File: src/rtl/esdi_pkg.sv
// Shared definitions for the ESDI serial command/status engine: state encoding,
// default payload widths and the odd-parity helper.
package esdi_pkg;

    localparam int ESDI_CMD_BITS    = 16;
    localparam int ESDI_STATUS_BITS = 16;

    typedef enum logic [2:0] {
        IDLE,
        C_SETUP,
        C_REQ,
        C_REL,
        S_REQ,
        S_REL,
        RECOVER,
        DONE
    } esdi_state_t;

    // Zero-extension leaves the XOR reduction unchanged, so any payload up to 64 bits fits.
    function automatic logic odd_parity(input logic [63:0] v);
        return ~^v;
    endfunction

endpackage

File: src/rtl/esdi_sync.sv
// Multi-stage flip-flop synchroniser for one asynchronous ESDI input.
module esdi_sync
    import esdi_pkg::*;
#(
    parameter int SYNC_STAGES = 2
) (
    input  logic clk,
    input  logic rst,
    input  logic d,
    output logic q
);

    logic [SYNC_STAGES-1:0] chain;

    always_ff @(posedge clk) begin
        if (rst) begin
            chain <= '0;
        end else begin
            chain <= {chain[SYNC_STAGES-2:0], d};
        end
    end

    assign q = chain[SYNC_STAGES-1];

endmodule

File: src/rtl/esdi_serial_engine.sv
// ESDI serial engine: shifts a command word plus odd parity to the drive over the
// TRANSFER REQ/ACK handshake and optionally reads a status word back.
module esdi_serial_engine
    import esdi_pkg::*;
#(
    parameter int CMD_BITS       = ESDI_CMD_BITS,
    parameter int STATUS_BITS    = ESDI_STATUS_BITS,
    parameter int NUM_DRIVES     = 4,
    parameter int SYNC_STAGES    = 2,
    parameter int SETUP_CYCLES   = 4,
    parameter int TIMEOUT_CYCLES = 65535
) (
    input  logic                                               clk,
    input  logic                                               rst,
    input  logic                                               cmd_valid,
    output logic                                               cmd_ready,
    input  logic [CMD_BITS-1:0]                                cmd_word,
    input  logic [((NUM_DRIVES > 1) ? $clog2(NUM_DRIVES) : 1)-1:0] cmd_drive,
    input  logic                                               cmd_want_status,
    output logic                                               rsp_valid,
    output logic [STATUS_BITS-1:0]                             rsp_status,
    output logic                                               rsp_parity_err,
    output logic                                               rsp_timeout,
    output logic                                               rsp_attention,
    output logic                                               esdi_transfer_req,
    output logic                                               esdi_command_data,
    input  logic                                               esdi_transfer_ack,
    input  logic                                               esdi_confstat_data,
    input  logic                                               esdi_attention,
    output logic [NUM_DRIVES-1:0]                              esdi_drive_select
);

    localparam int DRV_W   = (NUM_DRIVES > 1) ? $clog2(NUM_DRIVES) : 1;
    localparam int BIT_MAX = (CMD_BITS > STATUS_BITS) ? CMD_BITS : STATUS_BITS;
    localparam int BW      = $clog2(BIT_MAX + 1);
    localparam int CNT_MAX = (TIMEOUT_CYCLES > SETUP_CYCLES) ? TIMEOUT_CYCLES : SETUP_CYCLES;
    localparam int CW      = $clog2(CNT_MAX + 1);

    esdi_state_t            state_q, state_d;
    logic [CMD_BITS:0]      cmd_shift;
    logic [STATUS_BITS:0]   stat_shift;
    logic [BW-1:0]          bit_cnt;
    logic [CW-1:0]          cnt;
    logic                   want_status;
    logic                   timed_out;
    logic                   ack_s, conf_s, attn_s;
    logic                   accept, setup_done, wait_expired, cmd_last, stat_last;
    logic [NUM_DRIVES-1:0]  select_d;

    esdi_sync #(.SYNC_STAGES(SYNC_STAGES)) u_sync_ack  (.clk(clk), .rst(rst), .d(esdi_transfer_ack),  .q(ack_s));
    esdi_sync #(.SYNC_STAGES(SYNC_STAGES)) u_sync_conf (.clk(clk), .rst(rst), .d(esdi_confstat_data), .q(conf_s));
    esdi_sync #(.SYNC_STAGES(SYNC_STAGES)) u_sync_attn (.clk(clk), .rst(rst), .d(esdi_attention),     .q(attn_s));

    assign accept       = cmd_valid && (state_q == IDLE);
    assign setup_done   = (cnt == CW'(SETUP_CYCLES - 1));
    assign wait_expired = (cnt == CW'(TIMEOUT_CYCLES - 1));
    assign cmd_last     = (bit_cnt == BW'(CMD_BITS));
    assign stat_last    = (bit_cnt == BW'(STATUS_BITS));

    assign cmd_ready         = (state_q == IDLE);
    assign rsp_valid         = (state_q == DONE);
    assign esdi_transfer_req = (state_q == C_REQ) || (state_q == S_REQ);
    assign esdi_command_data = ((state_q == C_SETUP) || (state_q == C_REQ) || (state_q == C_REL))
                               && cmd_shift[CMD_BITS];

    // An out-of-range drive index leaves every select line low.
    always_comb begin
        select_d = '0;
        for (int i = 0; i < NUM_DRIVES; i++) begin
            if (cmd_drive == DRV_W'(i)) begin
                select_d[i] = 1'b1;
            end
        end
    end

    always_comb begin
        state_d = state_q;
        case (state_q)
            IDLE:    if (cmd_valid) state_d = C_SETUP;
            C_SETUP: if (setup_done) state_d = C_REQ;
            C_REQ: begin
                if (ack_s)             state_d = C_REL;
                else if (wait_expired) state_d = RECOVER;
            end
            C_REL: begin
                if (!ack_s)            state_d = cmd_last ? (want_status ? S_REQ : DONE) : C_SETUP;
                else if (wait_expired) state_d = RECOVER;
            end
            S_REQ: begin
                if (ack_s)             state_d = S_REL;
                else if (wait_expired) state_d = RECOVER;
            end
            S_REL: begin
                if (!ack_s)            state_d = stat_last ? DONE : S_REQ;
                else if (wait_expired) state_d = RECOVER;
            end
            RECOVER: if (!ack_s || wait_expired) state_d = DONE;
            DONE:    state_d = IDLE;
            default: state_d = IDLE;
        endcase
    end

    always_ff @(posedge clk) begin
        if (rst) begin
            state_q           <= IDLE;
            cmd_shift         <= '0;
            stat_shift        <= '0;
            bit_cnt           <= '0;
            cnt               <= '0;
            want_status       <= 1'b0;
            timed_out         <= 1'b0;
            esdi_drive_select <= '0;
            rsp_status        <= '0;
            rsp_parity_err    <= 1'b0;
            rsp_timeout       <= 1'b0;
            rsp_attention     <= 1'b0;
        end else begin
            state_q <= state_d;

            // One counter serves both setup hold and ACK timeout; it restarts on every state change.
            if (state_d != state_q)      cnt <= '0;
            else if (cnt != CW'(CNT_MAX)) cnt <= cnt + 1'b1;

            if (accept) begin
                cmd_shift         <= {cmd_word, odd_parity(64'(cmd_word))};
                want_status       <= cmd_want_status;
                timed_out         <= 1'b0;
                bit_cnt           <= '0;
                stat_shift        <= '0;
                esdi_drive_select <= select_d;
                rsp_status        <= '0;
                rsp_parity_err    <= 1'b0;
                rsp_timeout       <= 1'b0;
                rsp_attention     <= 1'b0;
            end

            if (state_q == C_REL && state_d == C_SETUP) begin
                cmd_shift <= {cmd_shift[CMD_BITS-1:0], 1'b0};
                bit_cnt   <= bit_cnt + 1'b1;
            end
            if (state_q == C_REL && state_d == S_REQ) bit_cnt <= '0;
            if (state_q == S_REL && state_d == S_REQ) bit_cnt <= bit_cnt + 1'b1;
            if (state_q == S_REQ && ack_s) stat_shift <= {stat_shift[STATUS_BITS-1:0], conf_s};
            if (state_d == RECOVER && state_q != RECOVER) timed_out <= 1'b1;

            // Results are captured on entry to DONE and hold until the next accept.
            if (state_d == DONE && state_q != DONE) begin
                rsp_attention  <= attn_s;
                rsp_timeout    <= timed_out;
                rsp_status     <= (want_status && !timed_out) ? stat_shift[STATUS_BITS:1] : '0;
                rsp_parity_err <= want_status && !timed_out && !(^stat_shift);
            end
        end
    end

endmodule

File: config.mk
export PLATFORM = ihp-sg13g2
export DESIGN_NAME = esdi_serial_engine
export DESIGN_NICKNAME = d
export VERILOG_FILES = /design/src/rtl/esdi_pkg.sv /design/src/rtl/esdi_sync.sv /design/src/rtl/esdi_serial_engine.sv
export SDC_FILE = /design/constraint.sdc
export NUM_CORES = 1
export LEC_CHECK = 0
export BUFFER_PORTS_ARGS = -buffer_cell sg13g2_buf_4
export CORE_AREA = 25 25 113 202
export CTS_CLUSTER_DIAMETER = 200
export DETAILED_ROUTE_END_ITERATION = 16
export DIE_AREA = 0 0 138 227
export PLACE_DENSITY_LB_ADDON = 0.3
export RECOVER_POWER = 25
export SLEW_MARGIN = 5
export SYNTH_ARGS = -nofsm -noshare
export SYNTH_HDL_FRONTEND = slang
export SYNTH_SLANG_ARGS = --single-unit
File: constraint.sdc
create_clock -name clk -period 2.23 [get_ports clk]
set_input_delay 0.446 -clock clk [delete_from_list [all_inputs] [get_ports clk]]
set_output_delay 0.446 -clock clk [all_outputs]
set_load 0.01 [all_outputs]
==> results.json, run 1 <==
{
  "antenna_found_initial": 0,
  "drc": 0,
  "worst_pin_slew_ps": 480,
  "cts_resized": 0,
  "numCtsBuffers": 17,
  "synth.distinct_cells": 37,
  "routed-wl-metal3_mm": 5.17,
  "status": "finished, violations left",
  "setup_violations": 0,
  "failed_checks": "fanout limit",
  "drt_pass1_iterations": 4,
  "synth.avg_cell_area_um2": 16.7,
  "syn_inst": 528,
  "p_per_area_nw_per_um2": 375,
  "synth_xor_area_share_pct": 6.93,
  "ys.flop_type": "dfrbpq_1",
  "ys_seq_elements": 89,
  "antenna_left": 0,
  "die-area_um2": 31300,
  "worst-setup-path-type": "flop to flop",
  "wl_metal4_mm": 1.11,
  "routed_wl_mm": 16.6,
  "start_util_pct": 57.9,
  "drv_fanout": 1,
  "place_hpwl_mm": 13.3,
  "timing.final.crit_share_pct": 87.5,
  "synth_top_area_share_pct": 49.6,
  "slew_headroom_pct": 80.8,
  "end_kind": "flop",
  "worst_ep_arrival_time_ps": 2130,
  "yosys-top-cells-area": "dfrbpq_1, xnor2_1, a21oi_1",
  "globalRoute.totalOverflow": 0,
  "place.gp.congestion": 0.497,
  "taps": 0,
  "clk_pin_slew_ps": 30,
  "max-vdd-ir-drop_mv": 3.73,
  "fin_cells": 696,
  "leakage_uw": 0.343,
  "finalSetupTns_ps": 0,
  "synth_area_um2": 8790,
  "cap_violations": 0,
  "setup_ws_ps": 279,
  "io-pin-count": 52,
  "drt-initial-drc-count": 331,
  "synthSimpleGateAreaFrac_pct": 24.2,
  "ys_seq_area_share_pct": 49.6,
  "root_buffer": "buf_8",
  "first_global_vias": 4039,
  "wl_metal2_mm": 10.3,
  "cts_buffer_depth": 2,
  "finalHoldViolations": 0,
  "area_delta_synth_final_pct": 21.5,
  "core_area_um2": 15200,
  "yosys_warnings": 1,
  "grt_usage_pct": 7.44,
  "rrSetupSlack_ps": 280,
  "holdWs_ps": 260,
  "drive_above_1_share_pct": 9.05,
  "grt_pass1_wl_mm": 26.5,
  "synthMuxAreaShare_pct": 0.206,
  "finClkSkew_ps": 11.7,
  "cts_tree": "done",
  "grt_start_max_net_pins": 17,
  "h-tree-depth": 4,
  "nNetsFinal": 716,
  "post-synth-top-area-cell": "dfrbpq_1",
  "rows": 46,
  "detail_route.wl_per_cell_um": 23.8,
  "cts.sink_count": 89,
  "die_h_um": 227,
  "vias_per_cell": 5.97,
  "dp_slack_ps": 286,
  "worst-path-max-fanout": 8,
  "fin_area_um2": 10700,
  "max_freq_ghz": 0.512,
  "layout_common_cells": "dfrbpq_1, tiehi, buf_1, nand2_1, a21oi_1",
  "period_needed_ps": 1950,
  "fp.dieW_um": 138,
  "grt_setup_unrepaired": "no",
  "cts-hold-fix-buffers": 0,
  "hold_path_class": "flop to flop",
  "diodes": 0,
  "placed_cells": 672,
  "place_area_um2": 10000,
  "start_kind": "flop",
  "synth_compound_area_share_pct": 13.0,
  "synth_comb_area_leader": "simple AND/OR/NAND/NOR gates",
  "portBuffers": 51,
  "drv_slew": 0,
  "insertion_delay_ps": 300,
  "cts_setup_buffers": 0,
  "cp.required_ps": 2410,
  "vias": 4158
}
## logic make-up after synthesis
group,count (synthesis)
muxes,1
other,1
xor gates and xnor gates,42
and+or+nand+nor,232
AOI/OAI and AO/OA,111
buffers and inverters,52
DFF,89
## final timing paths
kind,start,end,cells after the start
max,state_q[2]$_SDFF_PP0_,rsp_status[15]$_SDFFE_PP0P_,10
max reg2reg,state_q[2]$_SDFF_PP0_,rsp_status[15]$_SDFFE_PP0P_,10
min reg2reg,u_sync_ack.chain[0]$_SDFF_PP0_,u_sync_ack.chain[1]$_SDFF_PP0_,1
min,u_sync_ack.chain[0]$_SDFF_PP0_,u_sync_ack.chain[1]$_SDFF_PP0_,1
## critical path: stages, from the launching register on
cell and delay (ps):
dfrbpq_1 230, buf_1 150, buf_1 140, nand2_1 100
a21o_1 140, a21oi_1 90, a221oi_1 100, a221oi_1 450
buf_2 240, nor2_1 70, a21o_1 120
## metrics by stage
step / power [uW] / util [%]
2_1_floorplan: 2370 / -
3_3_place_gp: 2440 / 66.1
3_5_place_dp: 2440 / 66.1
4_1_cts: 4030 / 71.3
5_1_grt: 4110 / 70.3
6_report: 4000 / 70.3
## final cells by class
cell class              instances  area [um2]
multi-input cells             386        3900
clock buffers                  17         749
repair buffers                 95         916
tie cells                      89         646
clock inverters                 7        38.1
flip-flops and latches         89        4360
fillers                       714        4510
inverters                      13        70.8
## flip-flops by register name (all words and copies together) (netlist names)
name,count
u_sync_conf.chain,2
bit_cnt,5
rsp_parity_err,1
stat_shift,17
u_sync_ack.chain,2
state_q,3
want_status,1
rsp_status,16
esdi_drive_select,4
cnt,16
u_sync_attn.chain,2
rsp_attention,1
rsp_timeout,1
cmd_shift,17
timed_out,1
## power by group
| group | internal (uW) | switching [uW] | total, uW |
|---|---|---|---|
| Sequential | 2210 | 16.6 | 2220 |
| Clock | 1080 | 496 | 1580 |
| Combinational | 82.0 | 120 | 202 |
## metal layers
layer,up-vias,GRT usage [%],share of wire (%)
Metal1,2137,-,-
Metal2,1849,23.0,62
Metal3,172,8.17,31
Metal4,0,0.448,6.7
Metal5,-,0,0
## cell usage after synthesis, types with 2 or more instances
cell type and number:
dfrbpq_1 89, nand2_1 62, a21oi_1 52, nor2_1 47, xnor2_1 34, nand3_1 30
buf_1 25, a21o_1 23, nand3b_1 21, a22oi_1 17, o21ai_1 15, nor3_1 14
inv_1 13, and2_1 9, buf_8 9, nor2b_1 8, xor2_1 8, nand4_1 7
a221oi_1 4, nor2_2 4, nor4_1 4, and2_2 3, and3_1 3, and4_1 3
buf_4 3, nand2b_1 3, nor4_2 3, and3_2 2, and4_2 2, buf_2 2
nor2b_2 2, or3_1 2
Power figures use the tool's default switching activity.
==> run 2: changes to the inputs <==
--- a/config.mk
+++ b/config.mk
@@ -5,11 +5,12 @@
 export SDC_FILE = /design/constraint.sdc
 export NUM_CORES = 1
 export LEC_CHECK = 0
+export ABC_AREA = 1
 export BUFFER_PORTS_ARGS = -buffer_cell sg13g2_buf_4
-export CORE_AREA = 25 25 113 202
+export CORE_AREA = 25 25 111 198
 export CTS_CLUSTER_DIAMETER = 200
 export DETAILED_ROUTE_END_ITERATION = 16
-export DIE_AREA = 0 0 138 227
+export DIE_AREA = 0 0 136 223
 export PLACE_DENSITY_LB_ADDON = 0.3
 export RECOVER_POWER = 25
 export SLEW_MARGIN = 5
==> constraint.sdc (replaced) <==
create_clock -name clk -period 2.23 [get_ports clk]
set_input_delay 0.223 -clock clk [delete_from_list [all_inputs] [get_ports clk]]
set_output_delay 0.223 -clock clk [all_outputs]
set_load 0.01 [all_outputs]
==> run 2 against run 1 <==
Effect of this change: the flow still finishes with violations (fanout limit); total power about the same; critical path depth increased by 3; sequential power about the same; clock power about the same; area after synthesis decreased by 4.4%; combinational power increased by 4%; non-clock buffer count decreased by 9; synthesized cell count decreased by 0.95%; sequential share of layout area increased by 1.1 points; clock-buffer cell count unchanged; worst setup slack improved by 100 ps; final cell count decreased by 0.57%; critical endpoint is now rsp_status[2]$_SDFFE_PP0P_.
==> results.json, run 2 <==
{
  "die-area_um2": 30300,
  "fin_area_um2": 10400,
  "yosys-top-cells-count": "dfrbpq_1, nand2_1, a21oi_1",
  "h-tree-depth": 4,
  "setup_violations": 0,
  "post-synth-top-area-cell": "dfrbpq_1",
  "cp_common_cell": "nand2_1",
  "drv_fanout": 1,
  "failed_checks": "fanout limit",
  "start_util_pct": 57.9,
  "leakage_uw": 0.313,
  "diodes": 0,
  "drv_slew": 0,
  "finalHoldViolations": 0,
  "use_metal2_pct": 22.9,
  "clk_pin_slew_ps": 30,
  "cpMaxStageDelayCell": "dfrbpq_1",
  "grt_usage_pct": 7.57,
  "synth.distinct_cells": 30,
  "place.gp.congestion": 0.520,
  "taps": 0,
  "cpPeakStageDelay_ps": 270,
  "cts-hold-fix-buffers": 0,
  "cts_resized": 0,
  "worstPathCellList": "nand2_1 -> nor2_2 -> inv_1 -> nand2_1 -> nand2_1 -> a22oi_1 -> nor2_2 -> inv_2 -> nand3_1 -> nor2b_2 -> buf_1 -> nand2_1 -> a21oi_1",
  "rrSetupSlack_ps": 380,
  "root_buffer": "buf_8",
  "layout_common_cells": "dfrbpq_1, tiehi, nand2_1, a21oi_1, buf_1",
  "worst_pin_slew_ps": 350,
  "drive_above_1_share_pct": 12.0,
  "finalSetupTns_ps": 0,
  "use_metal3_pct": 8.53,
  "cp.required_ps": 2390,
  "multi_input_comb_area_um2": 3500,
  "timing.final.crit_share_pct": 83.0,
  "detail_route.wl_per_cell_um": 22.8,
  "seqCellArea_um2": 4360,
  "drc": 0,
  "vias": 3926,
  "synth_most_common_cell": "dfrbpq_1",
  "cap_violations": 0,
  "end_kind": "flop",
  "max_freq_ghz": 0.540,
  "p_per_area_nw_per_um2": 385,
  "portBuffers": 51,
  "drt_pass1_iterations": 4,
  "hold_path_class": "input pin to flop",
  "insertion_delay_ps": 300,
  "start_kind": "flop",
  "first_global_vias": 3881,
  "io-pin-count": 52,
  "ys_seq_elements": 89,
  "yosys-top-cells-area": "dfrbpq_1, nand2_1, xnor2_1",
  "grt-busiest-layer": "Metal2",
  "cts_setup_buffers": 0,
  "grt_pass1_wl_mm": 25.3,
  "drt-initial-drc-count": 265,
  "use_metal4_pct": 0.517,
  "synth.avg_cell_area_um2": 16.1,
  "dp_slack_ps": 468,
  "core_area_um2": 14500,
  "place_hpwl_mm": 12.5,
  "synth_area_um2": 8410,
  "syn_inst": 523,
  "antenna_left": 0,
  "slew_headroom_pct": 86.0,
  "worst-setup-path-type": "flop to flop",
  "setup_ws_ps": 379,
  "yosys_warnings": 1,
  "status": "finished, violations left",
  "globalRoute.totalOverflow": 0,
  "ys_seq_area_share_pct": 51.9,
  "cts_buffer_depth": 2,
  "max-vdd-ir-drop_mv": 4.48,
  "finClkSkew_ps": 7.70,
  "rows": 45,
  "routed_wl_mm": 15.8,
  "worst-path-max-fanout": 8,
  "fillerInstances": 693,
  "die_h_um": 223,
  "reg.largest.list": "cmd_shift: 17 flops, stat_shift: 17 flops",
  "fp.dieW_um": 136,
  "grt_setup_unrepaired": "no",
  "numCtsBuffers": 17,
  "grt_start_max_net_pins": 17,
  "place_area_um2": 9720,
  "ys.flop_type": "dfrbpq_1",
  "holdWs_ps": 79.3,
  "vias_per_cell": 5.67,
  "nNetsFinal": 712,
  "synth_top_area_share_pct": 51.9,
  "period_needed_ps": 1850,
  "cts.sink_count": 89,
  "area_delta_synth_final_pct": 23.7,
  "worst_ep_arrival_time_ps": 2010,
  "cts_tree": "done",
  "p_total_uw": 4000,
  "antenna_found_initial": 0
}
-- run 2: cell families (layout without fill, tap and decap cells) --
kind of cell | Yosys count | in the layout | synth area share (%)
and+or+nand+nor | 233 | 233 | 23.9
AOI/OAI and AO/OA | 95 | 95 | 11.0
DFF | 89 | 89 | 51.9
buffers and inverters | 66 | 147 | 6.43
xor gates and xnor gates | 39 | 39 | 6.73
other | 1 | 89 | 0.0863
-- run 2: critical path, delay by kind of cell, from the launching register on --
| kind | cells | cell delay, ps |
|---|---|---|
| compound gates | 2 | 190 |
| buf+inv | 3 | 310 |
| flops | 1 | 270 |
| simple gates | 8 | 950 |
-- run 2: final timing paths --
path,from,end,depth (start not counted)
hold / removal,esdi_transfer_ack,u_sync_ack.chain[0]$_SDFF_PP0_,2
setup / recovery,state_q[0]$_SDFF_PP0_,rsp_status[2]$_SDFFE_PP0P_,13
setup reg to reg,state_q[0]$_SDFF_PP0_,rsp_status[2]$_SDFFE_PP0P_,13
hold reg to reg,u_sync_ack.chain[0]$_SDFF_PP0_,u_sync_ack.chain[1]$_SDFF_PP0_,1
-- run 2: power by group --
group / switching (uW) / total (uW) / internal, uW
logic: 129 / 211 / 81.9
clock network: 485 / 1570 / 1080
registers: 16.9 / 2230 / 2210
total: 631 / 4000 / 3370
-- run 2: through the flow --
stage	cells	util, %
floorplan	611	-
global placement	668	66.9
detailed placement	668	66.9
CTS	692	72.3
global route	692	71.6
finish	692	71.6
-- run 2: cell type report --
class                   instances  share of cell area [%]
clock inverters                 7                   0.366
repair buffers                 86                    8.51
multi-input cells             367                    33.7
flip-flops and latches         89                    41.9
tie cells                      89                    6.21
inverters                      37                    2.11
clock buffers                  17                    7.21
-- run 2: routing by layer --
metal	vias up	wire length (um)	share of wire [%]
Metal5	-	37	0.23
Metal4	4	1130	7.1
Metal3	140	4920	31
Metal2	1716	9700	61
Metal1	2066	-	-
==> run 3: changes to the inputs <==
--- a/config.mk
+++ b/config.mk
@@ -5,12 +5,12 @@
 export SDC_FILE = /design/constraint.sdc
 export NUM_CORES = 1
 export LEC_CHECK = 0
-export ABC_AREA = 1
+export ABC_AREA = 0
 export BUFFER_PORTS_ARGS = -buffer_cell sg13g2_buf_4
-export CORE_AREA = 25 25 111 198
+export CORE_AREA = 25 25 118 212
 export CTS_CLUSTER_DIAMETER = 200
 export DETAILED_ROUTE_END_ITERATION = 16
-export DIE_AREA = 0 0 136 223
+export DIE_AREA = 0 0 143 237
 export PLACE_DENSITY_LB_ADDON = 0.3
 export RECOVER_POWER = 25
 export SLEW_MARGIN = 5
==> constraint.sdc (replaced) <==
create_clock -name clk -period 1.7 [get_ports clk]
set_input_delay 0.17 -clock clk [delete_from_list [all_inputs] [get_ports clk]]
set_output_delay 0.17 -clock clk [all_outputs]
set_load 0.01 [all_outputs]
==> run 3 against run 2 <==
Effect of this change: critical path depth is 2 lower; highest routed layer unchanged; sequential share of layout area is 4.0 points lower; worst hold slack worse by 50 ps; die area is 12% higher; the flow still finishes with violations (fanout limit); combinational power is 45% higher; flip-flop and latch count stayed put; critical endpoint is now rsp_status[14]$_SDFFE_PP0P_; largest cell class unchanged; via count is 6.0% higher; cell area is 11% higher; global-route usage is 1.0 points lower; core utilization is 4.0 points lower; clock power is 31% higher; register-to-register slack worse by 370 ps.
==> results.json, run 3 (synthesis gave the netlist of run 1 again) <==
{
  "io-pin-count": 52,
  "fp.dieW_um": 143,
  "vias_per_cell": 5.60,
  "cts.sink_count": 89,
  "antenna_left": 0,
  "h-tree-depth": 4,
  "period_needed_ps": 1690,
  "max_freq_ghz": 0.593,
  "final_common_cell": "tiehi",
  "utilization_pct": 67.5,
  "start_util_pct": 51.5,
  "grt_start_max_net_pins": 17,
  "finClkSkew_ps": 9.02,
  "grt_pass1_wl_mm": 24.9,
  "worst_ep_arrival_time_ps": 1860,
  "p_switching_uw": 830,
  "drc": 0,
  "fillerInstances": 828,
  "r2r_end": "rsp_status[14]$_SDFFE_PP0P_",
  "worst-setup-path-type": "flop to flop",
  "failed_checks": "fanout limit",
  "place_area_um2": 10400,
  "place.gp.congestion": 0.513,
  "cts_tree": "done",
  "fin_cells": 744,
  "hp-start": "esdi_transfer_ack",
  "p_per_area_nw_per_um2": 458,
  "start_kind": "flop",
  "nNetsFinal": 764,
  "drv_slew": 0,
  "worst-path-max-fanout": 8,
  "reg.largest.list": "cmd_shift: 17 flops, stat_shift: 17 flops",
  "drt-initial-drc-count": 205,
  "status": "finished, violations left",
  "end_kind": "flop",
  "die_h_um": 237,
  "worst_pin_slew_ps": 422,
  "insertion_delay_ps": 300,
  "max-vdd-ir-drop_mv": 9.65,
  "finalHoldViolations": 0,
  "leakage_uw": 0.423,
  "routed_wl_mm": 15.8,
  "die-area_um2": 33900,
  "first_global_vias": 4148,
  "layout_common_cells": "tiehi, dfrbpq_1, buf_1, nand2_1, a21oi_1",
  "hold_path_class": "input pin to flop",
  "r2r_cells": 11,
  "combPwrFrac_pct": 5.8,
  "taps": 0,
  "slew_headroom_pct": 83.2,
  "rows": 49,
  "area_delta_synth_final_pct": 31.1,
  "rrSetupSlack_ps": 10,
  "globalRoute.totalOverflow": 0,
  "holdWs_ps": 29.7,
  "vias": 4163,
  "grt_setup_unrepaired": "yes",
  "core_area_um2": 17100,
  "timing.final.crit_share_pct": 99.2,
  "portBuffers": 51,
  "cp.required_ps": 1880,
  "numCtsBuffers": 17,
  "drv_fanout": 1,
  "power_frac_clock_pct": 39.0,
  "p_int_uw": 4450,
  "cap_violations": 0,
  "place_hpwl_mm": 12.0,
  "root_buffer": "buf_8",
  "setup_violations": 0,
  "clk_pin_slew_ps": 30,
  "drt_pass1_iterations": 4,
  "antenna_found_initial": 0,
  "detail_route.wl_per_cell_um": 21.2,
  "min_delay_path_depth": 2,
  "dp_slack_ps": 4.63,
  "timing.rr.start": "cnt[13]$_SDFFE_PP0P_",
  "grt_usage_pct": 6.57,
  "placed_cells": 695,
  "swShare_pct": 15.7,
  "min_to": "u_sync_ack.chain[0]$_SDFF_PP0_",
  "cts_buffer_depth": 2,
  "drive_above_1_share_pct": 17.9,
  "seqPwrFrac_pct": 55.2,
  "fin_area_um2": 11500,
  "diodes": 0,
  "setup_ws_ps": 12.8
}
[run 3: changes by cell type in the layout (fill, tap and decap cells not counted), sizes merged, moves of 10 or more]
cell / previous run / this run
a21o: 0 / 23
a22oi: 34 / 17
buf: 94 / 156
inv: 44 / 20
nand2: 86 / 62
nand3b: 1 / 21
nor3: 25 / 15
[run 3: power by group through the flow]
| stage | logic, uW | registers, uW | clock network, uW |
|---|---|---|---|
| 2_1_floorplan | 180 | 2930 | 0 |
| 3_3_place_gp | 267 | 2940 | 0 |
| 3_5_place_dp | 272 | 2940 | 0 |
| 4_1_cts | 273 | 2910 | 2090 |
| 5_1_grt | 339 | 2920 | 2170 |
| 6_report | 305 | 2920 | 2060 |
[run 3: timing repair]
| item | 4_1_cts | 5_1_grt |
|---|---|---|
| endpoints found under the setup margin | 2 | 54 |
| resized for setup | 0 | 49 |
| pin swaps | 3 | 40 |
| hold buffers | 0 | 1 |
| hold endpoints to repair | 0 | 1 |
| setup buffers | 1 | 23 |
[run 3: area by class of cell]
type / instances / area [um2] / area share (%)
inverter: 13 / 70.8 / 0.614
timing repair buffer: 143 / 1600 / 13.9
multi-input combinational: 386 / 4040 / 35.1
tie: 89 / 646 / 5.60
clock inverter: 7 / 38.1 / 0.331
clock buffer: 17 / 749 / 6.50
sequential: 89 / 4370 / 38.0
[run 3: per-layer routing]
| layer | share of wire, % | wire length, um | vias up | global-route usage, % |
|---|---|---|---|---|
| Metal5 | 0.019 | 3 | - | 0 |
| Metal4 | 2.5 | 398 | 2 | 0.0415 |
| Metal3 | 41 | 6550 | 90 | 9.96 |
| Metal2 | 56 | 8850 | 1834 | 17.0 |
| Metal1 | - | - | 2237 | - |
[run 3: worst max-delay path: stages (launching register included)]
cell      delay (ps)
dfrbpq_1         200
nand3_1          150
or3_1            220
o21ai_1          140
a221oi_1         120
buf_2            120
and2_2            90
nor4_2           170
buf_8            120
buf_8             70
buf_16            70
a21o_1            90
[run 3: how the worst max path moves through the flow]
stage / from / cells after the start / slack (ps) / endpoint
detailed placement: cnt[13]$_SDFFE_PP0P_ / 10 / 5 / rsp_status[10]$_SDFFE_PP0P_
floorplan: cnt[3]$_SDFFE_PP0P_ / 9 / 70 / rsp_status[12]$_SDFFE_PP0P_
CTS: cnt[4]$_SDFFE_PP0P_ / 9 / 1 / rsp_status[10]$_SDFFE_PP0P_
global placement: cnt[5]$_SDFFE_PP0P_ / 9 / 50 / rsp_status[7]$_SDFFE_PP0P_
global route: cnt[13]$_SDFFE_PP0P_ / 11 / -100 / rsp_status[14]$_SDFFE_PP0P_
finish: cnt[13]$_SDFFE_PP0P_ / 11 / 10 / rsp_status[14]$_SDFFE_PP0P_
[run 3: through the flow]
step                      TNS (ps)  power (uW)
after floorplan                  0        3110
after global placement           0        3210
after detailed placement         0        3210
after CTS                        0        5280
after global routing         -1930        5430
final                            0        5280
